[config.mk]
export PLATFORM = asap7
export DESIGN_NAME = hazard_ctrl_unit
export DESIGN_NICKNAME = d
export VERILOG_FILES = /design/src/rtl/hazard_pkg.sv /design/src/rtl/hazard_fwd_sel.sv /design/src/rtl/hazard_ctrl_unit.sv
export SDC_FILE = /design/constraint.sdc
export NUM_CORES = 1
export LEC_CHECK = 0
export BUFFER_PORTS_ARGS = -buffer_cell BUFx2_ASAP7_75t_R
export CORE_MARGIN = 0.5
export CORE_UTILIZATION = 45
export CORNER = WC
export DETAILED_ROUTE_END_ITERATION = 8
export PLACE_DENSITY_LB_ADDON = 0.25
export SYNTH_ARGS = -nofsm -noshare
export SYNTH_HDL_FRONTEND = slang
export SYNTH_SLANG_ARGS = --single-unit
[constraint.sdc]
# times in ps, capacitances in fF
create_clock -name clk -period 795 [get_ports clk]
set_clock_uncertainty 15 [all_clocks]
set_input_delay 119.25 -clock clk [delete_from_list [all_inputs] [get_ports clk]]
set_output_delay 119.25 -clock clk [all_outputs]
set_load 0.5 [all_outputs]
[src/rtl/hazard_pkg.sv]
// hazard_pkg: shared encodings for the hazard controller (ResultSrc and forward-select)
package hazard_pkg;

    typedef enum logic [1:0] {
        RES_ALU = 2'b00,
        RES_MEM = 2'b01,
        RES_PC4 = 2'b10
    } res_src_e;

    typedef enum logic [1:0] {
        FWD_RF = 2'b00,
        FWD_W  = 2'b01,
        FWD_M  = 2'b10
    } fwd_e;

endpackage

[src/rtl/hazard_fwd_sel.sv]
// hazard_fwd_sel: forward-select for one EX operand from the M/W destination scoreboard
module hazard_fwd_sel
    import hazard_pkg::*;
#(
    parameter int REG_AW = 5
) (
    input  logic [REG_AW-1:0] rs,
    input  logic [REG_AW-1:0] rd_m,
    input  logic              we_m,
    input  logic [REG_AW-1:0] rd_w,
    input  logic              we_w,
    output logic [1:0]        fwd
);

    logic hit_m;
    logic hit_w;

    // M holds the younger result so it wins over W; x0 never forwards
    always_comb begin
        hit_m = we_m && rd_m != '0 && rd_m == rs;
        hit_w = we_w && rd_w != '0 && rd_w == rs;
        fwd   = hit_m ? FWD_M : hit_w ? FWD_W : FWD_RF;
    end

endmodule

[src/rtl/hazard_ctrl_unit.sv]
// hazard_ctrl_unit: stall/flush/forward control for the 5-stage core; HAZ_PERF_CNT_EN adds stall/flush perf counters
module hazard_ctrl_unit
    import hazard_pkg::*;
#(
    parameter int REG_AW = 5,
    parameter int CNT_W  = 32
) (
    input  logic              clk,
    input  logic              rst,
    input  logic [REG_AW-1:0] Rs1D,
    input  logic [REG_AW-1:0] Rs2D,
    input  logic [REG_AW-1:0] Rs1E,
    input  logic [REG_AW-1:0] Rs2E,
    input  logic [REG_AW-1:0] RdE,
    input  logic              RegWriteE,
    input  logic [1:0]        ResultSrcE,
    input  logic              PCSrcE,
    output logic              StallF,
    output logic              StallD,
    output logic              FlushD,
    output logic              FlushE,
    output logic [1:0]        ForwardAE,
    output logic [1:0]        ForwardBE,
    output logic [CNT_W-1:0]  StallCnt,
    output logic [CNT_W-1:0]  FlushCnt
);

    logic [REG_AW-1:0] rd_m;
    logic [REG_AW-1:0] rd_w;
    logic              we_m;
    logic              we_w;
    logic              lw_stall;
    logic [1:0]        fwd_a;
    logic [1:0]        fwd_b;

    // M/W destination scoreboard; those stages never stall so it shifts every cycle
    always_ff @(posedge clk) begin
        if (rst) begin
            rd_m <= '0;
            we_m <= 1'b0;
            rd_w <= '0;
            we_w <= 1'b0;
        end else begin
            rd_m <= RdE;
            we_m <= RegWriteE;
            rd_w <= rd_m;
            we_w <= we_m;
        end
    end

    hazard_fwd_sel #(.REG_AW(REG_AW)) u_fwd_a (
        .rs   (Rs1E),
        .rd_m (rd_m),
        .we_m (we_m),
        .rd_w (rd_w),
        .we_w (we_w),
        .fwd  (fwd_a)
    );

    hazard_fwd_sel #(.REG_AW(REG_AW)) u_fwd_b (
        .rs   (Rs2E),
        .rd_m (rd_m),
        .we_m (we_m),
        .rd_w (rd_w),
        .we_w (we_w),
        .fwd  (fwd_b)
    );

    // load-use detection and control outputs; reset forces both buffers to flush and blocks forwarding
    always_comb begin
        lw_stall  = ResultSrcE == RES_MEM && RdE != '0 && (RdE == Rs1D || RdE == Rs2D);
        StallF    = !rst && lw_stall;
        StallD    = !rst && lw_stall;
        FlushD    = rst || PCSrcE;
        FlushE    = rst || PCSrcE || lw_stall;
        ForwardAE = rst ? FWD_RF : fwd_a;
        ForwardBE = rst ? FWD_RF : fwd_b;
    end

`ifdef HAZ_PERF_CNT_EN
    logic [CNT_W-1:0] stall_cnt;
    logic [CNT_W-1:0] flush_cnt;

    // saturating event counters for load-use stalls and control flushes
    always_ff @(posedge clk) begin
        if (rst) begin
            stall_cnt <= '0;
            flush_cnt <= '0;
        end else begin
            if (lw_stall && !(&stall_cnt))
                stall_cnt <= stall_cnt + CNT_W'(1);
            if (PCSrcE && !(&flush_cnt))
                flush_cnt <= flush_cnt + CNT_W'(1);
        end
    end

    assign StallCnt = stall_cnt;
    assign FlushCnt = flush_cnt;
`else
    assign StallCnt = '0;
    assign FlushCnt = '0;
`endif

endmodule

==> results of run 1 <==
cell usage in the layout, fill, tap and decap left out, types with 3 or more instances in the layout:
cell type / Yosys / routed
BUFx2: 66 / 41
DFFHQNx1: 12 / 12
TIELOx1: 1 / 64
XOR2x2: 10 / 10
AND4x1: 3 / 3
XNOR2x1: 6 / 6
NOR2x1: 8 / 8
AND4x2: 3 / 3
AND2x2: 7 / 7
XNOR2x2: 14 / 14
layout make-up:
class	instances	area, um2	share of cell area (%)
Clock buffer	3	0.219	1.16
Inverter	2	0.0875	0.463
Multi-Input combinational cell	64	8.22	43.6
Sequential cell	12	3.50	18.5
Tap cell	44	1.28	6.80
Tie cell	64	2.80	14.8
Timing Repair Buffer	38	2.77	14.7
cells by family (layout without fill, tap and decap cells):
logic type | after synthesis | in the layout | share of synthesized area (%)
buffers and inverters | 69 | 43 | 29.8
and+or+nand+nor | 31 | 31 | 17.7
xor gates and xnor gates | 30 | 30 | 29.2
DFF | 12 | 12 | 20.9
AOI/OAI and AO/OA | 3 | 3 | 2.18
other | 1 | 64 | 0.261
worst min-delay path by stage:
stage,cells after the start,slack [ps],from,end
finish,1,64,we_m,we_w
floorplan,1,63,we_m,we_w
global placement,1,64,we_m,we_w
CTS,1,64,we_m,we_w
global route,1,66,we_m,we_w
detailed placement,1,65,we_m,we_w
state kept, by name (all words and copies together), names as in the netlist:
signal and flops:
we_m 1, we_w 1, rd_m 5, rd_w 5
power by group:
group          leakage [uW]  internal (uW)  switching, uW
Clock               0.00283           3.02           3.78
Sequential           0.0335           14.6          0.901
Combinational         0.138           6.53           3.99
layer usage:
layer,routed length (um),GRT usage [%],up-vias
M4,26,1.94,61
M5,32,5.65,0
M1,-,-,402
M7,0,0,-
M3,107,11.5,116
M6,0,0,0
M2,84,11.0,469
per-stage QoR:
step,utilization (%),hold slack [ps]
finish,52.6,64.3
global route,52.6,66.1
CTS,52.6,64.4
floorplan,-,62.5
detailed placement,51.9,64.6
global placement,51.9,64.3
==> metrics.md, run 1 <==
| Metric | Value |
|---|---|
| Status | completed |
| Fin nets | 216 |
| Synth top area share | 28.7% |
| Crit end category | output port |
| R2R Path Start | rd_m[3] |
| I/O pin count | 103 |
| Synthesized flop and latch total | 12 |
| Slowest Stage Delay on Critical Path | 113 ps |
| Hold Vio Cnt, Final | 0 |
| Top cell type by total area after synthesis | BUFx2 |
| Worst Path Arrival | 388 ps |
| Dpl cells | 224 |
| Final Instance Area | around 19 um2 |
| Residual DRC count | 0 |
| Hold Buf Count CTS | 0 |
| PD cells | 1740 nW/um2 |
| Worst path cell trace | XNOR2x1 -> OR3x1 -> OR4x1 -> AND4x2 -> BUFx2 |
| Post-synthesis sequential area ratio | between 20% and 30% |
| Area grow syn2layout | 12.7% |
| Worst R2R End | rd_w[3] |
| Pre-CTS WS | 308 ps |
| Total core area | 35.9 um2 |
| Post-route ant nets | 0 |
| FP Rows | 22 |
| RSZ-0062 raised after global routing | false |
| Yosys cell types | 21 |
| Via count | 1048 |
| Vias in the first global route | 1066 |
| Die width | slightly above 7 um |
| Top post-synthesis cells by area | BUFx2, DFFHQNx1, XNOR2x2 |
| Via density | 4.62 |
| Clock sinks | 12 |
| Drt pass-1 iters | 2 |
| Max IR drop VDD | 0.620 mV |
| Reg2Reg Depth | 1 |
| Crit Path Class | flip-flop to output port |
| Avg WL per Cell | 1.11 um |
| Critical path startpoint category | flip-flop |
| DRT iter0 DRCs | 2 |
| Placed Area | 18.7 um2 |
| Ys async rst share | 0% |
| Setup tns final | 0 ps |
| Worst skew pair latency | 57 ps |
| Lkg Pwr | approximately 0.17 uW |
| DIE AREA | ~50 um2 |
| Overall Power | approximately 33 uW |
| Largest net degree at the start of global routing | 12 |
| Max Root-Sink Buffers | 2 |
| CTS root buf | BUFx2 |
| Share of cells above drive strength 1 | 42.6% |
| Post-synth top cells | BUFx2, XNOR2x2, DFFHQNx1, XOR2x2, NOR2x1 |
| Global route overflow | 0 |
| Avg Inst Size Synth | 0.115 um2 |
| Mapped Area | 16.8 um2 |
| First-pass GRT wire length | 388 um |
| Critical-path top delay cell | DFFHQNx1 |
| Ys flop type | DFFHQNx1 |
| Setup slack after layout | 273 ps |
| H-tree Lvls | 1 |
| Stages on worst setup path | 5 |
| Buf/Inv on CP | 1 |
| Relative slew margins | 71.7% |
| Fillers | 199 |
| Synthesized instance count | approximately 150 |
| Final Critical Period | 522 ps |
| Initial core utilization | between 40% and 50% |
| IO buf count | 38 |
| Most frequent cell after synthesis | BUFx2 |
| Drt total wl | 251 um |
| Setup crit end | ForwardAE[0] |
| ANT cells | 0 |
| Reg clk slew, reported paths | 29 ps |
| RD Place Congestion | 0.521 |
| Final Non-Filler Cells | 227 |
| Final Max Slew Viols | 0 |
| Max Cap Violations | 0 |
| Req. time, crit path | 661 ps |
| Setup bufs post-CTS | 0 |
| Final period util | between 60 and 70% |
| Setup Viol. Count Final | 0 |
| Flop2flop setup slack | 620 ps |
| CTS resizes | 0 |
| CTS Buf Count | 3 |
| Global Route Usage Sum | around 6.1% |
| TritonCTS clock tree | done |
| Maximum clock rate | approximately 1900 MHz |
| Dpl hpwl | 233 um |
| Die H | 7.10 um |
| Worst-margin pin slew | 90.5 ps |
| Worst Setup SP | rd_m[3] |
| Crit path max-delay family | simple AND/OR/NAND/NOR gates |
| CP Max Fanout | 4 |
| Ys Warns | 1 |
| Hold Path Class | flip-flop to flip-flop |
No activity file was read; power rests on OpenSTA's default activity.
==> run 2: changes to the inputs <==
- CORE_UTILIZATION: 45 -> 42
- clock period: 795 -> 537 ps (I/O delays scaled with it)
==> metrics.md, run 2 (synthesis gave the netlist of run 1 again) <==
| Metric | Value |
|---|---|
| Crit Path Class | flip-flop to output port |
| CTS resizes | 0 (unchanged) |
| M3 wire length | 114 um (+6.5%) |
| Fillers | 243 (+22%) |
| M4 wire length | 24 um (-7.7%) |
| Hold Path Class | input pin to flip-flop |
| I/O pin count | 103 (unchanged) |
| Clock sinks | 12 (unchanged) |
| Slowest Stage Delay on Critical Path | 111 ps (-2 ps) |
| Max Cap Violations | 0 (unchanged) |
| Via density | 4.45 (-3.5%) |
| Max Root-Sink Buffers | 2 (unchanged) |
| Share of cells above drive strength 1 | 42.6% (unchanged) |
| RSZ-0062 raised after global routing | false |
| Relative slew margins | 72.2% (+0.51 points) |
| Final Critical Period | 479 ps |
| Area grow syn2layout | 13.1% |
| Lkg Pwr | 0.175 uW (unchanged) |
| Fin nets | 216 (unchanged) |
| Worst skew pair latency | 57 ps (about the same) |
| Die width | 7.32 um (+3.0%) |
| PD cells | 2570 nW/um2 (+47%) |
| ANT cells | 0 (unchanged) |
| Global route overflow | 0 (unchanged) |
| Placed Area | 18.7 um2 (+0.31%) |
| Largest net degree at the start of global routing | 12 (unchanged) |
| Crit end category | output port |
| Initial core utilization | 43.1% (-3.6 points) |
| Hold Vio Cnt, Final | 0 (unchanged) |
| Worst Setup SP | rd_m[3] |
| CTS root buf | BUFx2 |
| Regs by FF count | rd_m x5, rd_w x5 |
| Global Route Usage Sum | 6.07% (about the same) |
| First-pass GRT wire length | 401 um (+3.4%) |
| Total core area | 38.9 um2 (+8.3%) |
| Commonest non-fill, non-tap cell in the layout | TIELOx1 |
| Drt total wl | 264 um (+5.2%) |
| Req. time, crit path | 441 ps (-219 ps) |
| Maximum clock rate | around 2100 MHz |
| Hold_sp | RegWriteE |
| DIE AREA | 53.5 um2 (+6.1%) |
| Max IR drop VDD | 0.761 mV (+23%) |
| Highest-count cells in the layout ignoring fill and taps | TIELOx1, BUFx2, XNOR2x2, DFFHQNx1, XOR2x2 |
| Final Max Slew Viols | 0 (unchanged) |
| IO buf count | 38 (unchanged) |
| RD Place Congestion | 0.507 (-2.6%) |
| Worst Path Arrival | 384 ps (-4 ps) |
| H-tree Lvls | 1 (unchanged) |
| Reg clk slew, reported paths | 28 ps (about the same) |
| Worst-margin pin slew | 88.9 ps (-1.63 ps) |
| Residual DRC count | 0 (unchanged) |
| Status | completed |
| M2 WL | 95 um (+13%) |
| CTS Buf Count | 3 (unchanged) |
| Worst path cell trace | XNOR2x1 -> OR3x1 -> OR4x1 -> AND4x2 -> BUFx2 |
| Vias in the first global route | 1053 (-1.2%) |
| FP Rows | 23 (+4.5%) |
| Final period util | about 90% |
| Avg WL per Cell | 1.15 um (+4.3%) |
| Drt pass-1 iters | 2 (unchanged) |
| Post-route ant nets | 0 (unchanged) |
| DRT iter0 DRCs | 15 (+13) |
| R2R Path Start | rd_m[3] |
| CP Max Fanout | 4 (unchanged) |
| Die H | 7.32 um (+3.0%) |
| Setup slack after layout | 57.8 ps (-215 ps) |
| Critical path startpoint category | flip-flop |
| Setup bufs post-CTS | 0 (unchanged) |
| Critical-path top delay cell | DFFHQNx1 |
| TritonCTS clock tree | done |
| Final Instance Area | 18.9 um2 (+0.31%) |
| Setup Viol. Count Final | 0 (unchanged) |
| Hold Buf Count CTS | 0 (unchanged) |
| Pre-CTS WS | 122 ps (-186 ps) |
| Setup tns final | 0 ps (unchanged) |
| Via count | 1020 (-2.7%) |
-- run 2: layer usage --
layer | track usage [%] | vias up | share of wire [%]
M7 | 0 | - | 0
M6 | 0 | 0 | 0
M5 | 5.31 | 0 | 11
M4 | 1.23 | 58 | 9.1
M3 | 11.0 | 112 | 43
M2 | 12.5 | 450 | 36
M1 | - | 400 | -
-- run 2: worst paths after layout --
path	to	slack, ps	depth (start not counted)
max	ForwardBE[0]	58	5
min	we_m	36	2
max reg2reg	rd_w[3]	367	1
min reg2reg	we_w	61	1
-- run 2: per-stage QoR --
| step | hold slack, ps | utilization (%) | cells | power (uW) |
|---|---|---|---|---|
| 2_1_floorplan | 62.5 | - | 209 | 40.3 |
| 3_3_place_gp | 69.2 | 48.1 | 226 | 39.0 |
| 3_5_place_dp | 66.1 | 48.1 | 226 | 39.2 |
| 4_1_cts | 34.7 | 48.7 | 229 | 48.9 |
| 5_1_grt | 32.3 | 48.7 | 229 | 50.6 |
| 6_report | 35.9 | 48.7 | 229 | 48.7 |
-- run 2: critical path: cells and delay by family, from the launching register on --
kind / cells / cell delay (ps)
buffers and inverters: 1 / 27
flip-flops: 1 / 111
XOR/XNOR: 1 / 45
AND/OR/NAND/NOR: 3 / 144
-- run 2: final cells by class --
type,count,area (um2),share of cell area (%)
clock buffer,3,0.219,1.15
inverter,2,0.0875,0.462
multi-input combinational,64,8.22,43.4
sequential,12,3.50,18.5
tap,46,1.34,7.08
tie,64,2.80,14.8
timing repair buffer,38,2.77,14.6
-- run 2: power breakdown --
| group | internal (uW) | switching [uW] | total [uW] | leakage, uW |
|---|---|---|---|---|
| logic | 9.66 | 5.91 | 15.7 | 0.138 |
| registers | 21.5 | 1.30 | 22.9 | 0.0335 |
| clock network | 4.47 | 5.63 | 10.1 | 0.00283 |
| total | 35.7 | 12.8 | 48.7 | 0.175 |
==> run 3: changes to the inputs <==
- PLACE_DENSITY_LB_ADDON: 0.25 -> 0.12
==> metrics.md, run 3 (synthesis gave the netlist of run 1 again) <==
| Metric | Value |
|---|---|
| Status | completed |
| Die width | 7.32 um (unchanged) |
| Crit end category | output port |
| Clock sinks | 12 (unchanged) |
| Maximum clock rate | 2060 MHz (-1.4%) |
| M4 wire length | 28 um (+17%) |
| Post-route ant nets | 0 (unchanged) |
| Drt total wl | 273 um (+3.4%) |
| Hold Path Class | input pin to flip-flop |
| Final period util | 90.5% (+1.3 points) |
| Relative slew margins | 71.4% (-0.77 points) |
| Hold Buf Count CTS | 0 (unchanged) |
| CTS resizes | 0 (unchanged) |
| Via density | 4.63 (+3.9%) |
| Global Route Usage Sum | 6.23% (+0.16 points) |
| Largest net degree at the start of global routing | 12 (unchanged) |
| PD cells | 2740 nW/um2 (+6.5%) |
| Reg2Reg Depth | 1 (unchanged) |
| Worst R2R End | rd_w[3] |
| Vias in the first global route | 1101 (+4.6%) |
| Final Max Slew Viols | 0 (unchanged) |
| Setup tns final | 0 ps (unchanged) |
| Worst-margin pin slew | 91.4 ps (+2.48 ps) |
| Initial core utilization | 43.1% (unchanged) |
| Share of cells above drive strength 1 | 42.9% (+0.31 points) |
| Final Critical Period | 486 ps (+6.88 ps) |
| Die H | 7.32 um (unchanged) |
| RSZ-0062 raised after global routing | false |
| Worst Path Arrival | 391 ps (+7 ps) |
| TritonCTS clock tree | done |
| Dpl hpwl | roughly 250 um |
| Residual DRC count | 0 (unchanged) |
| Area grow syn2layout | 13.8% |
| Max IR drop VDD | 0.886 mV (+16%) |
| R2R Path Start | rd_m[3] |
| H-tree Lvls | 1 (unchanged) |
| RD Place Congestion | 0.500 (-1.4%) |
| Hold EP | we_m |
| Highest-count cells in the layout ignoring fill and taps | TIELOx1, BUFx2, XNOR2x2, DFFHQNx1, XOR2x2 |
| I/O pin count | 103 (unchanged) |
| Dpl cells | 226 (unchanged) |
| Hold Vio Cnt, Final | 0 (unchanged) |
| DIE AREA | 53.5 um2 (unchanged) |
| First-pass GRT wire length | 410 um (+2.2%) |
| Hold_sp | RegWriteE |
| Crit Path Class | flip-flop to output port |
| Global route overflow | 0 (unchanged) |
| Total core area | 38.9 um2 (unchanged) |
| Overall Power | 52.2 uW (+7.2%) |
| IO buf count | 38 (unchanged) |
| Avg WL per Cell | 1.19 um (+3.0%) |
| Regs by FF count | rd_m x5, rd_w x5 |
| M2 WL | 90 um (-5.3%) |
| DRT iter0 DRCs | 0 (-15) |
| Max Cap Violations | 0 (unchanged) |
| Max Root-Sink Buffers | 2 (unchanged) |
| FP Rows | 23 (unchanged) |
| CTS Buf Count | 3 (unchanged) |
| Worst skew pair latency | 59 ps (+2 ps) |
| Final Non-Filler Cells | 230 (+0.44%) |
| Commonest non-fill, non-tap cell in the layout | TIELOx1 |
| ANT cells | 0 (unchanged) |
| Setup bufs post-CTS | 0 (unchanged) |
| M3 wire length | 119 um (+4.4%) |
| CP Max Fanout | 4 (unchanged) |
| Drt pass-1 iters | 1 (-1) |
| CTS root buf | BUFx2 |
| Flop2flop setup slack | 364 ps (-3 ps) |
| Critical path startpoint category | flip-flop |
| Reg clk slew, reported paths | 32 ps (+4 ps) |
| Fin nets | 216 (unchanged) |
| Setup Viol. Count Final | 0 (unchanged) |
| Lkg Pwr | 0.176 uW (+1.1%) |
| Via count | 1064 (+4.3%) |
| Req. time, crit path | 441 ps (about the same) |
| Worst Hold Path Cells | 2 (unchanged) |
[run 3: area by class of cell]
cell class                 count  area (um2)
clock buffer                   4       0.335
tie                           64        2.80
tap                           46        1.34
fill                         235        19.8
timing repair buffer          38        2.77
sequential                    12        3.50
inverter                       2      0.0875
multi-input combinational     64        8.22
[run 3: routing by layer]
layer / track usage [%] / vias to the layer above / share of wire [%]
M6: 0 / 0 / 0
M2: 11.5 / 488 / 33
M4: 1.97 / 56 / 10
M7: 0 / - / 0
M3: 11.7 / 119 / 44
M1: - / 401 / -
M5: 5.66 / 0 / 13
[run 3: worst max-delay path, stage by stage (launching register included)]
cell and delay (ps):
DFFHQNx1 114, XNOR2x1 45, OR3x1 47, OR4x1 65, AND4x2 32, BUFx2 27
[run 3: stage by stage]
step                      hold slack [ps]  setup slack, ps  area (um2)  util, %
final                                32.6             50.9        19.1     49.0
after floorplan                      62.5              163        19.5        -
after CTS                            31.0             45.0        19.1     49.0
after global routing                 28.3             33.9        19.1     49.0
after detailed placement             70.9              117        18.7     48.1
after global placement               71.0              117        18.7     48.1
[run 3: worst max path at each step]
stage              endpoint  startpoint  depth (start not counted)  slack, ps
3_5_place_dp   ForwardBE[0]     rd_m[3]                          5        117
4_1_cts        ForwardBE[0]     rd_m[3]                          5         45
3_3_place_gp   ForwardBE[0]     rd_m[3]                          5        117
2_1_floorplan  ForwardAE[0]     rd_m[3]                          4        163
6_report       ForwardBE[0]     rd_m[3]                          5         51
5_1_grt        ForwardBE[0]     rd_m[3]                          5         34
[run 3: power breakdown]
| group | internal [uW] | switching (uW) |
|---|---|---|
| sequential | 21.5 | 1.33 |
| clock | 7.09 | 6.44 |
| combinational | 9.66 | 5.98 |
